This run uses the ASAP7 PDK with modified .lib files. The gates' delay, capacitance and power values were changed, so the results differ from those of the original ASAP7. The other PDK files (.lef, .gds, wire RC) are unchanged.

<file path="src/rtl/str_byte_serializer.sv">
// Right-justified packed string word to byte stream, top valid char first; first byte 1 cycle after accept,
// holds under out_ready stall, zero-bubble between words. Optional NUL skipping via STR_SER_NUL_SKIP_EN.
module str_byte_serializer #(
   parameter int NBYTES = 4,
   parameter int LEN_W  = $clog2(NBYTES + 1)
) (
   input  logic                  clk,
   input  logic                  rst_n,
   input  logic                  in_valid,
   output logic                  in_ready,
   input  logic [NBYTES*8-1:0]   in_data,
   input  logic [LEN_W-1:0]      in_len,
   output logic                  out_valid,
   input  logic                  out_ready,
   output logic [7:0]            out_byte,
   output logic                  out_last,
   output logic                  busy,
   output logic                  err_len
);

   localparam int IDX_W = (NBYTES > 1) ? $clog2(NBYTES) : 1;

   typedef enum logic {IDLE, SHIFT} state_t;

   state_t                state_q;
   logic                  out_valid_q;
   logic [7:0]            out_byte_q;
   logic                  out_last_q;
   logic                  err_len_q;
   logic [NBYTES-1:0]     rem_q;
   logic [NBYTES*8-1:0]   data_q;

   function automatic logic [NBYTES-1:0] len_mask(input logic [LEN_W-1:0] n);
      logic [NBYTES-1:0] m;
      for (int k = 0; k < NBYTES; k++) m[k] = (LEN_W'(k) < n);
      return m;
   endfunction

   function automatic logic [NBYTES-1:0] below_idx(input logic [IDX_W-1:0] i);
      logic [NBYTES-1:0] m;
      for (int k = 0; k < NBYTES; k++) m[k] = (IDX_W'(k) < i);
      return m;
   endfunction

   function automatic logic [IDX_W-1:0] top_bit(input logic [NBYTES-1:0] m);
      logic [IDX_W-1:0] h;
      h = '0;
      for (int k = 0; k < NBYTES; k++) if (m[k]) h = IDX_W'(k);
      return h;
   endfunction

   function automatic logic [7:0] byte_at(input logic [NBYTES*8-1:0] d, input logic [IDX_W-1:0] i);
      logic [7:0] b;
      b = '0;
      for (int k = 0; k < NBYTES; k++) if (IDX_W'(k) == i) b = d[8*k +: 8];
      return b;
   endfunction

   // Characters eligible for emission; rem_q holds the eligible positions still below the current byte.
   logic [NBYTES-1:0] char_ok;
`ifdef STR_SER_NUL_SKIP_EN
   always_comb begin
      char_ok = '0;
      for (int k = 0; k < NBYTES; k++) char_ok[k] = |in_data[8*k +: 8];
   end
`else
   assign char_ok = '1;
`endif

   logic                  accept;
   logic                  load;
   logic                  too_long;
   logic [LEN_W-1:0]      eff_len;
   logic [NBYTES-1:0]     acc_mask;
   logic [NBYTES-1:0]     acc_rem;
   logic [NBYTES-1:0]     adv_rem;
   logic [IDX_W-1:0]      acc_idx;
   logic [IDX_W-1:0]      adv_idx;

   assign too_long = in_len > LEN_W'(NBYTES);
   assign eff_len  = too_long ? LEN_W'(NBYTES) : in_len;
   assign acc_mask = len_mask(eff_len) & char_ok;
   assign acc_idx  = top_bit(acc_mask);
   assign acc_rem  = acc_mask & below_idx(acc_idx);
   assign adv_idx  = top_bit(rem_q);
   assign adv_rem  = rem_q & below_idx(adv_idx);

   assign in_ready = rst_n && ((state_q == IDLE) || (out_valid_q && out_last_q && out_ready));
   assign accept   = in_valid && in_ready;
   // Only reachable from IDLE or on the final handshake, so a load also covers back-to-back words.
   assign load     = accept && (|acc_mask);

   always_ff @(posedge clk) begin
      if (!rst_n) begin
         state_q     <= IDLE;
         out_valid_q <= 1'b0;
         out_byte_q  <= 8'h00;
         out_last_q  <= 1'b0;
         err_len_q   <= 1'b0;
         rem_q       <= '0;
         data_q      <= '0;
      end else begin
         err_len_q <= accept && too_long;
         if (accept) data_q <= in_data;
         if (load) begin
            state_q     <= SHIFT;
            out_valid_q <= 1'b1;
            out_byte_q  <= byte_at(in_data, acc_idx);
            out_last_q  <= (acc_rem == '0);
            rem_q       <= acc_rem;
         end else if (state_q == SHIFT && out_ready) begin
            if (!out_last_q) begin
               out_byte_q <= byte_at(data_q, adv_idx);
               out_last_q <= (adv_rem == '0);
               rem_q      <= adv_rem;
            end else begin
               state_q     <= IDLE;
               out_valid_q <= 1'b0;
               out_last_q  <= 1'b0;
            end
         end
      end
   end

   assign out_valid = out_valid_q;
   assign out_byte  = out_byte_q;
   assign out_last  = out_last_q;
   assign busy      = (state_q == SHIFT);
   assign err_len   = err_len_q;

endmodule

</file>
<file path="config.mk">
export PLATFORM = asap7
export DESIGN_NAME = str_byte_serializer
export DESIGN_NICKNAME = d
export VERILOG_FILES = /design/src/rtl/str_byte_serializer.sv
export SDC_FILE = /design/constraint.sdc
export NUM_CORES = 1
export LEC_CHECK = 0
export BUFFER_PORTS_ARGS = -buffer_cell BUFx2_ASAP7_75t_R
export CORE_UTILIZATION = 54
export CORNER = TC
export DETAILED_ROUTE_END_ITERATION = 8
export PLACE_DENSITY = 0.84
export SLEW_MARGIN = 0
export SYNTH_ARGS = -nofsm -noshare
export SYNTH_HDL_FRONTEND = slang
export SYNTH_SLANG_ARGS = --single-unit
export TC_NLDM_LIB_FILES = /design/modified/asap7sc7p5t_AO_RVT_TT_nldm_211120.lib /design/modified/asap7sc7p5t_INVBUF_RVT_TT_nldm_220122.lib /design/modified/asap7sc7p5t_OA_RVT_TT_nldm_211120.lib /design/modified/asap7sc7p5t_SIMPLE_RVT_TT_nldm_211120.lib /design/modified/asap7sc7p5t_SEQ_RVT_TT_nldm_220123.lib
</file>
<file path="constraint.sdc">
# times in ps, capacitances in fF
create_clock -name clk -period 193 [get_ports clk]
set_input_delay 19.3 -clock clk [delete_from_list [all_inputs] [get_ports clk]]
set_output_delay 19.3 -clock clk [all_outputs]
set_load 0.5 [all_outputs]
</file>
<file path="asap7_excerpts/config.mk">
# Some lines of asap7/config.mk
# The design's config.mk overrides what is set with ?=.
export DONT_USE_CELLS          = *x1p*_ASAP7* *xp*_ASAP7*
export DONT_USE_CELLS          += SDF* ICG*
export IO_PLACER_H             ?= M4
export IO_PLACER_V             ?= M5
export MIN_ROUTING_LAYER       ?= M2
export MIN_CLK_ROUTING_LAYER   ?= M4
export MAX_ROUTING_LAYER       ?= M7
</file>
<file path="asap7_excerpts/tech.lef">
# Some lines of asap7/lef/asap7_tech_1x_201209.lef
LAYER M2
  TYPE ROUTING ;
  DIRECTION HORIZONTAL ;
  WIDTH 0.018 ;
  PITCH 0.045 0.036 ;
END M2
LAYER M3
  TYPE ROUTING ;
  DIRECTION VERTICAL ;
  PITCH 0.036 ;
  WIDTH 0.018 ;
END M3
LAYER M4
  TYPE ROUTING ;
  DIRECTION HORIZONTAL ;
  PITCH 0.048 ;
  WIDTH 0.024 ;
END M4
LAYER M5
  TYPE ROUTING ;
  DIRECTION VERTICAL ;
  PITCH 0.048 ;
  WIDTH 0.024 ;
END M5
LAYER M6
  TYPE ROUTING ;
  DIRECTION HORIZONTAL ;
  PITCH 0.064 ;
  WIDTH 0.032 ;
END M6
LAYER M7
  TYPE ROUTING ;
  DIRECTION VERTICAL ;
  PITCH 0.064 ;
  WIDTH 0.032 ;
  TYPE ROUTING ;
  DIRECTION VERTICAL ;
END M7
# Some lines of asap7/lef/asap7sc7p5t_28_R_1x_220121a.lef
SITE asap7sc7p5t
  CLASS CORE ;
  SIZE 0.054 BY 0.270 ;
END asap7sc7p5t
</file>
<file path="asap7_excerpts/setRC.tcl">
# Some lines of asap7/setRC.tcl
# kohm/um and fF/um, for estimates until the routed wires are extracted.
set_layer_rc -layer M2 -resistance 4.62311E-02 -capacitance 1.84542E-01
set_layer_rc -layer M3 -resistance 3.63251E-02 -capacitance 1.53955E-01
set_layer_rc -layer M4 -resistance 2.03083E-02 -capacitance 1.89434E-01
set_layer_rc -layer M5 -resistance 1.93005E-02 -capacitance 1.71593E-01
set_layer_rc -layer M6 -resistance 1.18619E-02 -capacitance 1.76146E-01
set_layer_rc -layer M7 -resistance 1.25311E-02 -capacitance 1.47030E-01
set_wire_rc -signal -resistance 3.23151E-02 -capacitance 1.73323E-01
set_wire_rc -clock -resistance 5.13971E-02 -capacitance 1.44549E-01
</file>
<file path="asap7_excerpts/modified/cells.lib">
/* Modified .lib (not the original ASAP7 values) */
/* An excerpt, not the whole library; the values are the modified ones that the flow read. Cells:
   for some kinds of gate, the type with the most total area after synthesis (run 1). It also covers
   part of the worst setup path after synthesis (run 1). Some of that path's arcs have their delay
   table, with only the index points near the path's slews and loads. Of an arc's conditions, only
   those that set its delay on the path are kept. Further tables are examples, with their first few
   index points only. All files have the units and conditions of the first. Everything else is left
   out. */
/* /design/modified/asap7sc7p5t_AO_RVT_TT_nldm_211120.lib (modified) */
library (asap7sc7p5t_AO_RVT_TT_nldm_211120) {
  delay_model : table_lookup;
  capacitive_load_unit (1,ff);
  leakage_power_unit : "1pW";
  time_unit : "1ps";
  voltage_unit : "1V";
  input_threshold_pct_fall : 50;
  input_threshold_pct_rise : 50;
  nom_voltage : 0.7;
  output_threshold_pct_fall : 50;
  output_threshold_pct_rise : 50;
  slew_lower_threshold_pct_fall : 10;
  slew_lower_threshold_pct_rise : 10;
  slew_upper_threshold_pct_fall : 90;
  slew_upper_threshold_pct_rise : 90;
  lu_table_template (delay_template_7x7_x1) {
    variable_1 : input_net_transition;
    variable_2 : total_output_net_capacitance;
  }
  power_lut_template (power_template_7x7_x1) {
    variable_1 : input_transition_time;
    variable_2 : total_output_net_capacitance;
  }
  cell (AO21x1_ASAP7_75t_R) {
    area : 0.08748;
    leakage_power () {
      value : 172.293;
    }
    pin (Y) {
      direction : output;
      function : "(A1 * A2) + (B)";
      max_capacitance : 46.08;
      internal_power () {
        related_pin : "B";
        when : "(!A1 * !A2)";
        rise_power (power_template_7x7_x1) {
          index_1 ("5, 10, 20");
          index_2 ("0.72, 1.44");
          values ( \
            "0.105115, 0.109331", \
            "0.100788, 0.104766", \
            "0.0965494, 0.0999021" \
          );
        }
      }
    }
    pin (A1) {
      direction : input;
      capacitance : 0.522663;
    }
    pin (A2) {
      direction : input;
      capacitance : 0.535819;
    }
    pin (B) {
      direction : input;
      capacitance : 0.536493;
    }
  }
  cell (AO21x2_ASAP7_75t_R) {
    area : 0.10206;
    pin (Y) {
      direction : output;
      function : "(A1 * A2) + (B)";
      max_capacitance : 92.16;
      timing () {
        related_pin : "A1";
        timing_sense : positive_unate;
        timing_type : combinational;
        cell_fall (delay_template_7x7_x1) {
          index_1 ("5, 10");
          index_2 ("2.88, 5.76, 11.52");
          values ( \
            "20.5581, 24.8039, 32.257", \
            "21.5844, 25.8398, 33.3035" \
          );
        }
      }
    }
    pin (A1) {
      direction : input;
      capacitance : 0.522959;
    }
    pin (A2) {
      direction : input;
      capacitance : 0.537492;
    }
    pin (B) {
      direction : input;
      capacitance : 0.538099;
    }
  }
}
/* /design/modified/asap7sc7p5t_INVBUF_RVT_TT_nldm_220122.lib (modified) */
library (asap7sc7p5t_INVBUF_RVT_TT_nldm_211120) {
  lu_table_template (delay_template_7x7_x1) {
    variable_1 : input_net_transition;
    variable_2 : total_output_net_capacitance;
  }
  cell (BUFx2_ASAP7_75t_R) {
    area : 0.0729;
    leakage_power () {
      value : 234.653;
    }
    pin (Y) {
      direction : output;
      function : "A";
      max_capacitance : 92.16;
    }
    pin (A) {
      direction : input;
      capacitance : 0.416738;
    }
  }
  cell (BUFx6f_ASAP7_75t_R) {
    area : 0.1458;
    pin (Y) {
      direction : output;
      function : "A";
      max_capacitance : 184.32;
      timing () {
        related_pin : "A";
        timing_sense : positive_unate;
        timing_type : combinational;
        cell_fall (delay_template_7x7_x1) {
          index_1 ("5, 10");
          index_2 ("2.88, 5.76");
          values ( \
            "15.2216, 17.3801", \
            "16.9784, 19.1388" \
          );
        }
      }
    }
    pin (A) {
      direction : input;
      capacitance : 0.938239;
    }
  }
  cell (INVx1_ASAP7_75t_R) {
    area : 0.04374;
    leakage_power () {
      value : 67.5296;
    }
    pin (Y) {
      direction : output;
      function : "!A";
      max_capacitance : 46.08;
    }
    pin (A) {
      direction : input;
      capacitance : 0.607529;
    }
  }
  cell (INVx4_ASAP7_75t_R) {
    area : 0.08748;
    pin (Y) {
      direction : output;
      function : "!A";
      max_capacitance : 184.32;
      timing () {
        related_pin : "A";
        timing_sense : negative_unate;
        timing_type : combinational;
        cell_fall (delay_template_7x7_x1) {
          index_1 ("10, 20, 40");
          index_2 ("2.88, 5.76");
          values ( \
            "6.72827, 9.03382", \
            "8.81555, 11.8856", \
            "11.5457, 15.8386" \
          );
        }
      }
    }
    pin (A) {
      direction : input;
      capacitance : 2.28972;
    }
  }
}
/* /design/modified/asap7sc7p5t_OA_RVT_TT_nldm_211120.lib (modified) */
library (asap7sc7p5t_OA_RVT_TT_nldm_211120) {
  lu_table_template (delay_template_7x7_x1) {
    variable_1 : input_net_transition;
    variable_2 : total_output_net_capacitance;
  }
  cell (OA211x2_ASAP7_75t_R) {
    area : 0.11664;
    leakage_power () {
      value : 134.679;
    }
    pin (Y) {
      direction : output;
      function : "(A1 * B * C) + (A2 * B * C)";
      max_capacitance : 92.16;
      timing () {
        related_pin : "C";
        timing_sense : positive_unate;
        timing_type : combinational;
        when : "(A1 * A2 * B)";
        cell_fall (delay_template_7x7_x1) {
          index_1 ("5, 10, 20");
          index_2 ("1.44, 2.88, 5.76");
          values ( \
            "32.5651, 36.1334, 41.8138", \
            "34.0102, 37.5992, 43.2665", \
            "37.0515, 40.6367, 46.2777" \
          );
        }
      }
    }
    pin (A1) {
      direction : input;
      capacitance : 0.483211;
    }
    pin (A2) {
      direction : input;
      capacitance : 0.511739;
    }
    pin (B) {
      direction : input;
      capacitance : 0.389874;
    }
    pin (C) {
      direction : input;
      capacitance : 0.400409;
    }
  }
}
/* /design/modified/asap7sc7p5t_SIMPLE_RVT_TT_nldm_211120.lib (modified) */
library (asap7sc7p5t_SIMPLE_RVT_TT_nldm_211120) {
  lu_table_template (delay_template_7x7_x1) {
    variable_1 : input_net_transition;
    variable_2 : total_output_net_capacitance;
  }
  power_lut_template (power_template_7x7_x1) {
    variable_1 : input_transition_time;
    variable_2 : total_output_net_capacitance;
  }
  cell (AND3x1_ASAP7_75t_R) {
    area : 0.08748;
    leakage_power () {
      value : 89.6764;
    }
    pin (Y) {
      direction : output;
      function : "(A * B * C)";
      max_capacitance : 46.08;
      timing () {
        related_pin : "A";
        timing_sense : positive_unate;
        timing_type : combinational;
        cell_rise (delay_template_7x7_x1) {
          index_1 ("5, 10");
          index_2 ("0.72, 1.44, 2.88");
          values ( \
            "20.589, 24.1445, 30.2249", \
            "21.8071, 25.407, 31.4176" \
          );
        }
      }
      internal_power () {
        related_pin : "C";
        rise_power (power_template_7x7_x1) {
          index_1 ("5, 10");
          index_2 ("0.72, 1.44");
          values ( \
            "0.108649, 0.113389", \
            "0.105076, 0.109599" \
          );
        }
      }
    }
    pin (A) {
      direction : input;
      capacitance : 0.62514;
    }
    pin (B) {
      direction : input;
      capacitance : 0.586196;
    }
    pin (C) {
      direction : input;
      capacitance : 0.585427;
    }
  }
  cell (NAND2x1_ASAP7_75t_R) {
    area : 0.08748;
    leakage_power () {
      value : 95.7973;
    }
    pin (Y) {
      direction : output;
      function : "(!A) + (!B)";
      max_capacitance : 46.08;
      timing () {
        related_pin : "A";
        timing_sense : negative_unate;
        timing_type : combinational;
        cell_rise (delay_template_7x7_x1) {
          index_1 ("5, 10, 20");
          index_2 ("0.72, 1.44");
          values ( \
            "8.50922, 10.9399", \
            "9.91585, 12.4263", \
            "12.9156, 15.3787" \
          );
        }
      }
    }
    pin (A) {
      direction : input;
      capacitance : 0.950576;
    }
    pin (B) {
      direction : input;
      capacitance : 0.950718;
    }
  }
  cell (NOR2x1_ASAP7_75t_R) {
    area : 0.08748;
    leakage_power () {
      value : 116.529;
    }
    pin (Y) {
      direction : output;
      function : "(!A * !B)";
      max_capacitance : 46.08;
      timing () {
        related_pin : "A";
        timing_sense : negative_unate;
        timing_type : combinational;
        cell_rise (delay_template_7x7_x1) {
          index_1 ("5, 10");
          index_2 ("0.72, 1.44");
          values ( \
            "6.45732, 8.40936", \
            "7.50346, 9.4709" \
          );
        }
      }
    }
    pin (A) {
      direction : input;
      capacitance : 0.951292;
    }
    pin (B) {
      direction : input;
      capacitance : 0.966321;
    }
  }
  cell (OR3x1_ASAP7_75t_R) {
    area : 0.08748;
    leakage_power () {
      value : 81.0049;
    }
    pin (Y) {
      direction : output;
      function : "(A) + (B) + (C)";
      max_capacitance : 46.08;
      timing () {
        related_pin : "A";
        timing_sense : positive_unate;
        timing_type : combinational;
        cell_rise (delay_template_7x7_x1) {
          index_1 ("5, 10, 20");
          index_2 ("0.72, 1.44");
          values ( \
            "7.71673, 9.4917", \
            "8.68863, 10.4602", \
            "10.3561, 12.132" \
          );
        }
      }
    }
    pin (A) {
      direction : input;
      capacitance : 0.532358;
    }
    pin (B) {
      direction : input;
      capacitance : 0.497756;
    }
    pin (C) {
      direction : input;
      capacitance : 0.498013;
    }
  }
}
/* /design/modified/asap7sc7p5t_SEQ_RVT_TT_nldm_220123.lib (modified) */
library (asap7sc7p5t_SEQ_RVT_TT_nldm_220123) {
  lu_table_template (delay_template_7x7) {
    variable_1 : input_net_transition;
    variable_2 : total_output_net_capacitance;
  }
  power_lut_template (passive_power_template_7x1) {
    variable_1 : input_transition_time;
  }
  cell (DFFHQNx1_ASAP7_75t_R) {
    area : 0.2916;
    leakage_power () {
      value : 229.737;
    }
    pin (QN) {
      direction : output;
      function : "IQN";
      max_capacitance : 46.08;
      timing () {
        related_pin : "CLK";
        timing_sense : non_unate;
        timing_type : rising_edge;
        cell_rise (delay_template_7x7) {
          index_1 ("5, 10, 20");
          index_2 ("2.88, 5.76");
          values ( \
            "45.9651, 56.2119", \
            "47.2994, 57.5449", \
            "49.8087, 60.055" \
          );
        }
      }
    }
    pin (CLK) {
      direction : input;
      capacitance : 0.512715;
      internal_power () {
        when : "(!D * !QN)";
        fall_power (passive_power_template_7x1) {
          index_1 ("5, 10, 20");
          values ( \
            "0.677128, 0.673078, 0.666117" \
          );
        }
      }
    }
    pin (D) {
      direction : input;
      capacitance : 0.603528;
    }
    ff (IQN,IQNN) {
      clocked_on : "CLK";
      next_state : "!D";
    }
  }
}
</file>
Results with the modified .lib:
Use of the excerpt's cells after synthesis (run 1):

Instances and area
* DFFHQNx1: number 38, area of all instances 11.081 um2
* AO21x1: number 46, area of all instances 4.024 um2
* AND3x1: number 34, area of all instances 2.974 um2
* INVx1: number 41, area of all instances 1.793 um2
* OA211x2: number 13, area of all instances 1.516 um2
* BUFx2: number 11, area of all instances 0.802 um2
* NAND2x1: number 8, area of all instances 0.700 um2
* NOR2x1: number 5, area of all instances 0.437 um2
* OR3x1: number 5, area of all instances 0.437 um2
* BUFx6f: number 2, area of all instances 0.292 um2
* AO21x2: number 1, area of all instances 0.102 um2
* INVx4: number 1, area of all instances 0.087 um2
* other types (17): number 50, area of all instances 6.226 um2
* all cells: number 255, area of all instances 30.472 um2

Worst setup path after synthesis (run 1), arc by arc:

No wires, ideal clock.

* path type: register to register
* launch clock arrival: 0.0 ps

Arc by arc
* DFFHQNx1: timing arc CLK -> QN, edges rise -> rise, slew at the input 0.0 ps, output load 3.46 fF, arc delay 46.7 ps
* INVx4: timing arc A -> Y, edges rise -> fall, slew at the input 32.3 ps, output load 1.94 fF, arc delay 9.2 ps
* AO21x2: timing arc A1 -> Y, edges fall -> fall, slew at the input 9.7 ps, output load 5.02 fF, arc delay 24.7 ps
* OA211x2: timing arc C -> Y, edges fall -> fall, slew at the input 17.1 ps, output load 1.62 fF, arc delay 36.6 ps
* OA22x2: timing arc A1 -> Y, edges fall -> fall, slew at the input 14.3 ps, output load 1.22 fF, arc delay 23.4 ps
* AO32x1: timing arc A2 -> Y, edges fall -> fall, slew at the input 9.9 ps, output load 0.94 fF, arc delay 22.4 ps
* BUFx6f: timing arc A -> Y, edges fall -> fall, slew at the input 9.9 ps, output load 0.60 fF, arc delay 15.2 ps

* arrival: 178.3 ps
* required time: 189.3 ps
* setup slack: 11.0 ps

Results with the modified .lib:
==> impl_results.md, run 1 <==
- Remaining DRCs: 0
- Clock root buffer: BUFx2
- Final hold vios: 0
- Hold crit path type: primary input to flop
- Slew @ Worst Pin: roughly 86 ps
- Fillers: between 200 and 300
- IO buf count: 51
- Final HPWL DP: between 400 and 500 um
- I/O pins: 52
- M2 WL: 239 um
- Row cnt: 27
- Largest net degree at the start of global routing: 38
- Number of global-route vias before repair: 2435
- Relative slew slack: between 70 and 80%
- Antenna Cells: 0
- Clock Tree Buf Depth: 2
- Core area: approximately 54 um^2
- Total track usage: 9.51%
- Register area: 11.1 um^2
- Max-slew violations: 0
- CTS tree: built
- M4 wire len: slightly below 90 um
- R2R depth: 5
- Post-synthesis cell area: about 30 um^2
- Setup Viol. Count Final: 1
- Post-route clock period utilization: 101%
- H-tree depth: 2
- Gate Count Post-Synth: 255
- F_max: 5150 MHz
- Seq/Total Area, Yosys: 36.4%
- Crit path required time: ~230 ps
- Num CTS Buffers: 5
- CTS sink cnt: 38
- Ys Warns: 1
- CP Launch Type: flop
- Post-Route Skew: 4.66 ps
- M3 Wirelength: 338 um
- Vias: 2683
- CP cell instances: BUFx3 > OA21x2 > OR4x2 > NAND2x2 > OA211x2
- Die height: approximately 9.5 um
- Hold Path Cell Cnt: 3
- Yosys top cell area share: a little over a third
- Crit path max-delay cell type: DFFHQNx1
- Die width: 9.51 um
- 1st-iter DRT viols: 55
- Asr flop ratio synth: 0%
- #FFs+latches synth: 38
- Final min period: 194 ps
- Setup Crit Path Kind: flop to flop
- Reg clk slew, reported paths: 37 ps
- Status: complete, but fails checks
- RSZ-0062 raised after global routing: true
- Failing checks: negative setup slack
- Final ANT Viol Nets: 0
- Ys flop type: DFFHQNx1
- Net Count, Synth: just under 300
- Post-synth top area cell: DFFHQNx1
- Maximum VDD drop: 4.23 mV
- Skew-Pair Late Insertion Delay: 50 ps
- Leak: around 43 nW
- Area growth syn-to-layout: 29.8%
- Worst path max stage delay: between 50 and 60 ps
- Final GP Congestion: 0.545
- Global route total overflow: 0
- Initial Utilization: 56.1%
- Final Worst Setup Slack: -1.07 ps
- Multi-input gate area: 15.6 um^2
- Post-synth top cells: 46 x AO21x1, 41 x INVx1, 38 x DFFHQNx1, 34 x AND3x1, 13 x OA211x2
- Final nets: 395
- Most frequent cell after synthesis: AO21x1
- Max-Cap Viols: 0
- Pwr Total: 587 uW
- Vias per cell: 6.54
- Final hold slack: 1.09 ps
- First-pass GRT wire length: 1.08 mm
- Largest cells by area after synthesis: DFFHQNx1 36%, AO21x1 13%, AND3x1 9.8%
- Distinct cell type count after synthesis: 29
- Per-cell routed wire length: 1.70 um
- Worst setup EP type: flop
- Share of layout cells above drive strength 1: 46.6%
- DR pass1 iterations: 4
- Total Wirelength: 698 um
- Top layer in use: M5
- Die ar.: 90.5 um^2
- Mean post-synth cell area: approximately 0.12 um^2
- Arrival @ worst endpoint: 234 ps
- Crit-path max FO: 8
- Pwr per Cell Area: 14800 mW/mm^2
-- metrics by stage --
step | setup TNS, ps | setup WS [ps] | utilization (%) | std cells | area [um^2]
finish | -1.07 | -1.07 | 72.8 | 410 | 39.6
global route | -5.43 | -5.43 | 72.8 | 410 | 39.6
CTS | -0.688 | -0.688 | 71.1 | 398 | 38.6
detailed placement | 0 | 15.9 | 64.6 | 351 | 35.1
global placement | 0 | 18.6 | 64.6 | 351 | 35.1
floorplan | 0 | 11.0 | - | 255 | 30.5
-- power by group --
group	switching (mW)	internal [mW]	total [mW]
sequential	0.0102	0.305	0.315
combinational	0.0706	0.0917	0.162
clock	0.0810	0.0289	0.110
total	0.162	0.425	0.587
-- state kept, by name (all words and copies together), names as in the netlist --
register and flops:
data_q 24, out_byte 8, rem_q 3, out_last 1
err_len 1, out_valid 1
-- cell type report --
cell class                      instances  share of cell area (%)
Inverter                               43                    4.90
Timing Repair Buffer                  115                    22.3
Clock inverter                          2                   0.369
Multi-Input combinational cell        153                    39.6
Sequential cell                        38                    28.0
Tap cell                               54                    3.98
Clock buffer                            5                   0.921
-- critical path, delay by kind of cell (launching register included) --
kind / cells / cell delay [ps]
simple gates: 2 / 55
flops: 1 / 54
compound gates: 2 / 50
buf+inv: 1 / 24
-- placed cells by master, fill, tap and decap left out, drive strengths merged --
cell type  count
NAND2         10
OA221          5
OR3            5
AO32           5
DFFHQN        38
AND3          34
AO22           6
AND2           5
AO21          47
OA21          11
NAND3          1
BUF          120
AOI211         1
OA22           1
OR4            1
INV           45
NOR2           5
OR2            1
AND4           1
OA211         13
AO222          1
-- final timing paths --
path | from | to | slack (ps)
setup reg to reg | out_last | out_byte[5] | -1
hold / removal | in_data[9] | data_q[9] | 1
hold reg to reg | rem_q[0] | rem_q[0] | 47
setup / recovery | out_last | out_byte[5] | -1
-- logic make-up after synthesis --
logic type	share of synthesized area, %
DFF	36.4
and+or+nand+nor	19.1
AOI/OAI and AO/OA	32.2
buffers and inverters	12.3
-- routing by layer --
layer  track usage, %  vias up
M7                  0        -
M6                  0        0
M5               3.50        0
M4               3.17       38
M3               18.3      195
M2               21.4     1371
M1                  -     1079
-- what timing repair did --
action | in CTS | in global routing
endpoints found under the hold margin | 27 | 9
pin swaps | 1 | 3
hold buffers | 38 | 9
setup buffers | 2 | 3
setup endpoints to repair | 1 | 9
gates resized for setup | 0 | 1
Power figures use the tool's default switching activity.
==> run 2: changes to the inputs <==
- CTS_BUF_LIST: default -> BUFx4_ASAP7_75t_R BUFx8_ASAP7_75t_R BUFx16f_ASAP7_75t_R
Results with the modified .lib:
==> run 2 against run 1 <==
Die area is the same. Critical path depth is the same. Hold slack lost 0.67 ps. Routed wire length shrank 2.7%. The run now ends clean. Setup slack gained 2.8 ps. Clock skew shrank 1.2 ps. Count of clock-buffer cells in the layout is the same.
==> impl_results.md, run 2 (same netlist as run 1, synthesis figures left out) <==
- Die height: 9.51 um (unchanged)
- Die width: 9.51 um (unchanged)
- Arrival @ worst endpoint: 234 ps (about the same)
- Reg2Reg Setup Slack: 2 ps (+3 ps)
- CP cell instances: BUFx3 > OA21x2 > OR4x2 > NAND2x2 > OA211x2
- Commonest non-fill, non-tap cells in the layout: 86 x BUFx2, 46 x AO21x1, 41 x INVx1
- Final core utilization: 71.0% (-1.8 points)
- Setup Crit Path Kind: flop to flop
- Crit path required time: 236 ps (+3 ps)
- Crit path max-delay cell type: DFFHQNx1
- Most common cell after layout, fill and taps aside: BUFx2
- Die ar.: 90.5 um^2 (unchanged)
- CTS tree: built
- Row cnt: 27 (unchanged)
- Pwr per Cell Area: 15600 mW/mm^2 (+4.9%)
- Worst path max stage delay: 51 ps (-3 ps)
- Final GP Congestion: 0.545 (unchanged)
- Worst setup EP type: flop
- Final HPWL DP: 487 um (unchanged)
- Share of layout cells above drive strength 1: 44.4% (-2.2 points)
- Post-route setup TNS: 0 ps (+1.07 ps)
- Final hold vios: 0 (unchanged)
- Number of flip-flops under the largest register name: 24 (unchanged)
- Non-filler cells, final: 396 (-3.4%)
- IO buf count: 51 (unchanged)
- R2R depth: 5 (unchanged)
- F_max: 5230 MHz (+1.5%)
- Worst r2r dst: out_byte[5]
- Combinational share of power: 26.1% (-1.6 points)
- Crit path max-delay family: simple AND/OR/NAND/NOR gates
- Final hold slack: 0.413 ps (-0.674 ps)
- Flop pwr share: 52.5% (-1.1 points)
- Max-Cap Viols: 0 (unchanged)
- Clock root buffer: BUFx4
- M4 GRT Util: 3.17% (unchanged)
- Placed instance count: 351 (unchanged)
- 1st-iter DRT viols: 67 (+22%)
- H-tree depth: 2 (unchanged)
- CTS sink cnt: 38 (unchanged)
- Crit path to: out_byte[5]
- Final ANT Viol Nets: 0 (unchanged)
- Reg clk slew, reported paths: 24 ps (-13 ps)
- Internal Power: 440 uW (+3.4%)
- Status: finished clean
- Post-route cell area: 38.6 um^2 (-2.4%)
- Final min period: 191 ps (-2.84 ps)
- Skew-Pair Late Insertion Delay: 53 ps (+3 ps)
- Leak: 41.7 nW (-4.1%)
- Largest net degree at the start of global routing: 38 (unchanged)
- DR pass1 iterations: 4 (unchanged)
- Slew @ Worst Pin: 87.1 ps (+1.44 ps)
- M2 Use GR: 21.2% (-0.25 points)
- Worst R2R Start: out_last
- Area growth syn-to-layout: 26.7%
- Clock Tree Buf Depth: 2 (unchanged)
- Net Sw Frac: 26.8% (-0.78 points)
- Antenna Cells: 0 (unchanged)
- Crit path depth: 5 (unchanged)
- Per-cell routed wire length: 1.71 um (+0.72%)
- CP startpoint: out_last
- Final nets: 381 (-3.5%)
- Pwr Total: 601 uW (+2.3%)
- Largest register by flop count: data_q
- Total Wirelength: 679 um (-2.7%)
- Final Worst Setup Slack: 1.76 ps (+2.84 ps)
- Max-slew violations: 0 (unchanged)
- Remaining DRCs: 0 (unchanged)
- Number of global-route vias before repair: 2386 (-2.0%)
- Most used routing layer: M2
- Bufs and invs on worst path: 1 (unchanged)
- I/O pins: 52 (unchanged)
- Post-Route Skew: 3.43 ps (-1.23 ps)
- Crit-path max FO: 8 (unchanged)
- DP Worst Slack: 15.9 ps (unchanged)
- Fillers: 282 (unchanged)
- RSZ-0062 raised after global routing: true
- Num CTS Buffers: 5 (unchanged)
- M3 GRT Util: 17.9% (-0.46 points)
- First-pass GRT wire length: 1.07 mm (-1.3%)
- Global route total overflow: 0 (unchanged)
- Relative slew slack: 72.8% (-0.45 points)
- Hold crit path type: primary input to flop
- HP Start: in_data[12]
- Initial Utilization: 56.1% (unchanged)
- Clock power share: 21.4% (+2.7 points)
- Post-route clock period utilization: 99.1% (-1.5 points)
- CP Launch Type: flop
- Total track usage: 9.38% (-0.13 points)
- Cell Area, Placed: 35.1 um^2 (unchanged)
- Vias per cell: 6.69 (+2.2%)
- Setup Viol. Count Final: 0 (-1)
- Core area: 54.3 um^2 (unchanged)
- NetSw: 161 uW (-0.55%)
- Vias: 2649 (-1.3%)
- Maximum VDD drop: 4.71 mV (+11%)
## run 2: cell type report
class	count	area [um^2]	share of cell area (%)
inverter	43	1.94	5.02
timing repair buffer	101	7.70	19.9
clock buffer	5	0.510	1.32
tap	54	1.57	4.08
multi-input combinational	153	15.6	40.5
sequential	38	11.1	28.7
clock inverter	2	0.146	0.378
## run 2: timing repair
action                     4_1_cts  5_1_grt
hold buffers                    29        6
setup endpoints to repair        1        8
hold endpoints to repair        27        6
pin swaps                        1        3
gates resized for setup          0        1
setup buffers                    2        1
gates cloned                     0        0
## run 2: worst min-delay path by stage
| stage | endpoint | slack, ps | cells past startpoint |
|---|---|---|---|
| finish | data_q[12] | 0.4 | 3 |
| global route | data_q[6] | 0.002 | 3 |
| CTS | data_q[16] | 0.02 | 3 |
| detailed placement | data_q[19] | 41 | 2 |
| global placement | data_q[19] | 41 | 2 |
| floorplan | rem_q[0] | 23 | 2 |
## run 2: tightest hold or removal path: cells and delay by family
kind / cells / cell delay, ps
buf+inv: 2 / 32
compound gates: 1 / 15
## run 2: power by group through the flow
stage | Combinational [mW] | Sequential, mW | Clock (mW)
floorplan | 0.114 | 0.325 | 0
global placement | 0.142 | 0.326 | 0
global route | 0.164 | 0.317 | 0.134
CTS | 0.153 | 0.315 | 0.129
detailed placement | 0.142 | 0.327 | 0
finish | 0.157 | 0.316 | 0.129
## run 2: layer usage
metal,up-vias,routed length (um)
M4,35,81
M6,0,0
M7,-,0
M3,197,314
M5,0,33
M1,1051,-
M2,1366,249
==> run 3: changes to the inputs <==
- CELL_PAD_IN_SITES_DETAIL_PLACEMENT: default -> 0
- CELL_PAD_IN_SITES_GLOBAL_PLACEMENT: default -> 1
- CORE_UTILIZATION: 54 -> 42
- PLACE_DENSITY: 0.84 -> 0.85
Results with the modified .lib:
==> run 3 against run 2 <==
Via count down 2.3%. Critical path type unchanged. Critical path depth unchanged. Setup slack about the same. Critical endpoint unchanged. Maximum frequency about the same. Cell count up 0.25%. Routed wire length unchanged. Global-route usage down 1.8 points. Largest power group unchanged. Largest cell class unchanged. Die area up 22%. First-iteration DRC count down 18%.
==> impl_results.md, run 3 (same netlist as run 1, synthesis figures left out) <==
- Status: finished clean
- Die width: 10.5 um (+11%)
- Maximum VDD drop: 3.72 mV (-21%)
- Largest register by flop count: data_q
- DR pass1 iterations: 3 (-1)
- Pwr Total: 605 uW (+0.69%)
- Skew-Pair Late Insertion Delay: 53 ps (about the same)
- First-pass GRT wire length: 1.08 mm (+0.94%)
- Final hold vios: 0 (unchanged)
- Reg clk slew, reported paths: 22 ps (-2 ps)
- Clock root buffer: BUFx4
- Placed instance count: 359 (+2.3%)
- Commonest non-fill, non-tap cells in the layout: 80 x BUFx2, 46 x AO21x1, 41 x INVx1
- Global route total overflow: 0 (unchanged)
- Number of global-route vias before repair: 2426 (+1.7%)
- Final core utilization: 54.2% (-17 points)
- Remaining DRCs: 0 (unchanged)
- Total track usage: 7.61% (-1.8 points)
- CTS sink cnt: 38 (unchanged)
- Slew @ Worst Pin: 93.0 ps (+5.87 ps)
- Combinational share of power: 25.6% (-0.5 points)
- Vias per cell: 6.52 (-2.5%)
- Flop pwr share: 52.1% (-0.4 points)
- Worst setup EP type: flop
- IO buf count: 51 (unchanged)
- Max-Cap Viols: 0 (unchanged)
- Setup Viol. Count Final: 0 (unchanged)
- Crit-path max FO: 8 (unchanged)
- Most common cell after layout, fill and taps aside: BUFx2
- Row cnt: 31 (+15%)
- Leak: 41.5 nW (-0.61%)
- Internal Power: 450 uW (+2.4%)
- Initial Utilization: 42.9% (-13 points)
- Net Sw Frac: 25.6% (-1.2 points)
- Largest net degree at the start of global routing: 38 (unchanged)
- Area growth syn-to-layout: 26.3%
- I/O pins: 52 (unchanged)
- Max-slew violations: 0 (unchanged)
- Per-cell routed wire length: 1.71 um (-0.25%)
- 1st-iter DRT viols: 55 (-18%)
- Pwr per Cell Area: 15700 mW/mm^2 (+1.0%)
- Die height: 10.5 um (+11%)
- Vias: 2589 (-2.3%)
- Hold crit path type: primary input to flop
- Final nets: 374 (-1.8%)
- Post-route clock period utilization: 99.1% (about the same)
- Final ANT Viol Nets: 0 (unchanged)
- Non-filler cells, final: 397 (+0.25%)
- F_max: 5230 MHz (about the same)
- Final min period: 191 ps (+0.0398 ps)
- Post-Route Skew: 2.81 ps (-0.621 ps)
- Share of layout cells above drive strength 1: 43.3% (-1.2 points)
- Crit path required time: 236 ps (about the same)
- H-tree depth: 2 (unchanged)
- CTS tree: built
- CP Launch Type: flop
- Number of flip-flops under the largest register name: 24 (unchanged)
- Antenna Cells: 0 (unchanged)
- Core area: 71.0 um^2 (+31%)
- Die ar.: 111 um^2 (+22%)
- Final HPWL DP: 504 um (+3.5%)
- Arrival @ worst endpoint: 235 ps (about the same)
- NetSw: 155 uW (-3.9%)
- Reg2Reg Setup Slack: 2 ps (about the same)
- Final hold slack: 1.06 ps (+0.649 ps)
- Num CTS Buffers: 5 (unchanged)
- Total Wirelength: 679 um (unchanged)
- RSZ-0062 raised after global routing: true
- Relative slew slack: 70.9% (-1.8 points)
- Clock power share: 22.3% (+0.9 points)
- Final GP Congestion: 0.592 (+8.7%)
- Setup Crit Path Kind: flop to flop
- Clock Tree Buf Depth: 2 (unchanged)
run 3: through the flow:
stage	worst slack [ps]	instance area, um^2	setup TNS [ps]
final	1.72	38.5	0
after global routing	-4.26	38.5	-4.26
after CTS	-0.219	38.2	-0.219
after detailed placement	13.0	35.4	0
after global placement	12.7	35.4	0
after floorplan	11.0	30.5	0
run 3: layout make-up:
class | count | area (um^2)
clock buffers | 7 | 0.714
flip-flops and latches | 38 | 11.1
well taps | 62 | 1.81
fillers | 425 | 32.5
inverters | 43 | 1.94
repair buffers | 94 | 7.29
multi-input cells | 153 | 15.6
run 3: path summary, 6_finish.rpt:
path | start | to | depth (start not counted)
min | in_data[22] | data_q[22] | 3
max reg2reg | out_last | out_byte[5] | 5
min reg2reg | rem_q[0] | rem_q[0] | 1
max | out_last | out_byte[5] | 5
run 3: critical path: stages, from the launching register on:
cell      delay (ps)
DFFHQNx1          50
BUFx3             23
OA21x2            21
OR4x2             33
NAND2x2           24
OA211x2           29
run 3: repair_timing:
| item | CTS | global route |
|---|---|---|
| hold endpoints to repair | 27 | 3 |
| hold buffers | 26 | 3 |
| resized for setup | 0 | 1 |
| pin swaps | 1 | 3 |
| setup buffers | 2 | 0 |
| endpoints found under the setup margin | 1 | 9 |
run 3: routing by layer:
layer  wire length (um)  part of all wire, %  vias to the layer above  GRT usage (%)
M1                    -                    -                     1037              -
M7                    0                    0                        -              0
M4                   55                  8.1                       42           1.84
M6                    0                    0                        0              0
M3                  312                   46                      186           14.1
M2                  273                   40                     1324           17.8
M5                   38                  5.6                        0           3.63
run 3: power by group through the flow:
stage                     Clock, mW  Combinational (mW)  Sequential (mW)
final                         0.135               0.155            0.315
after CTS                     0.136               0.154            0.315
after detailed placement          0               0.144            0.327
after global placement            0               0.143            0.326
after global routing          0.143               0.163            0.316
after floorplan                   0               0.114            0.325
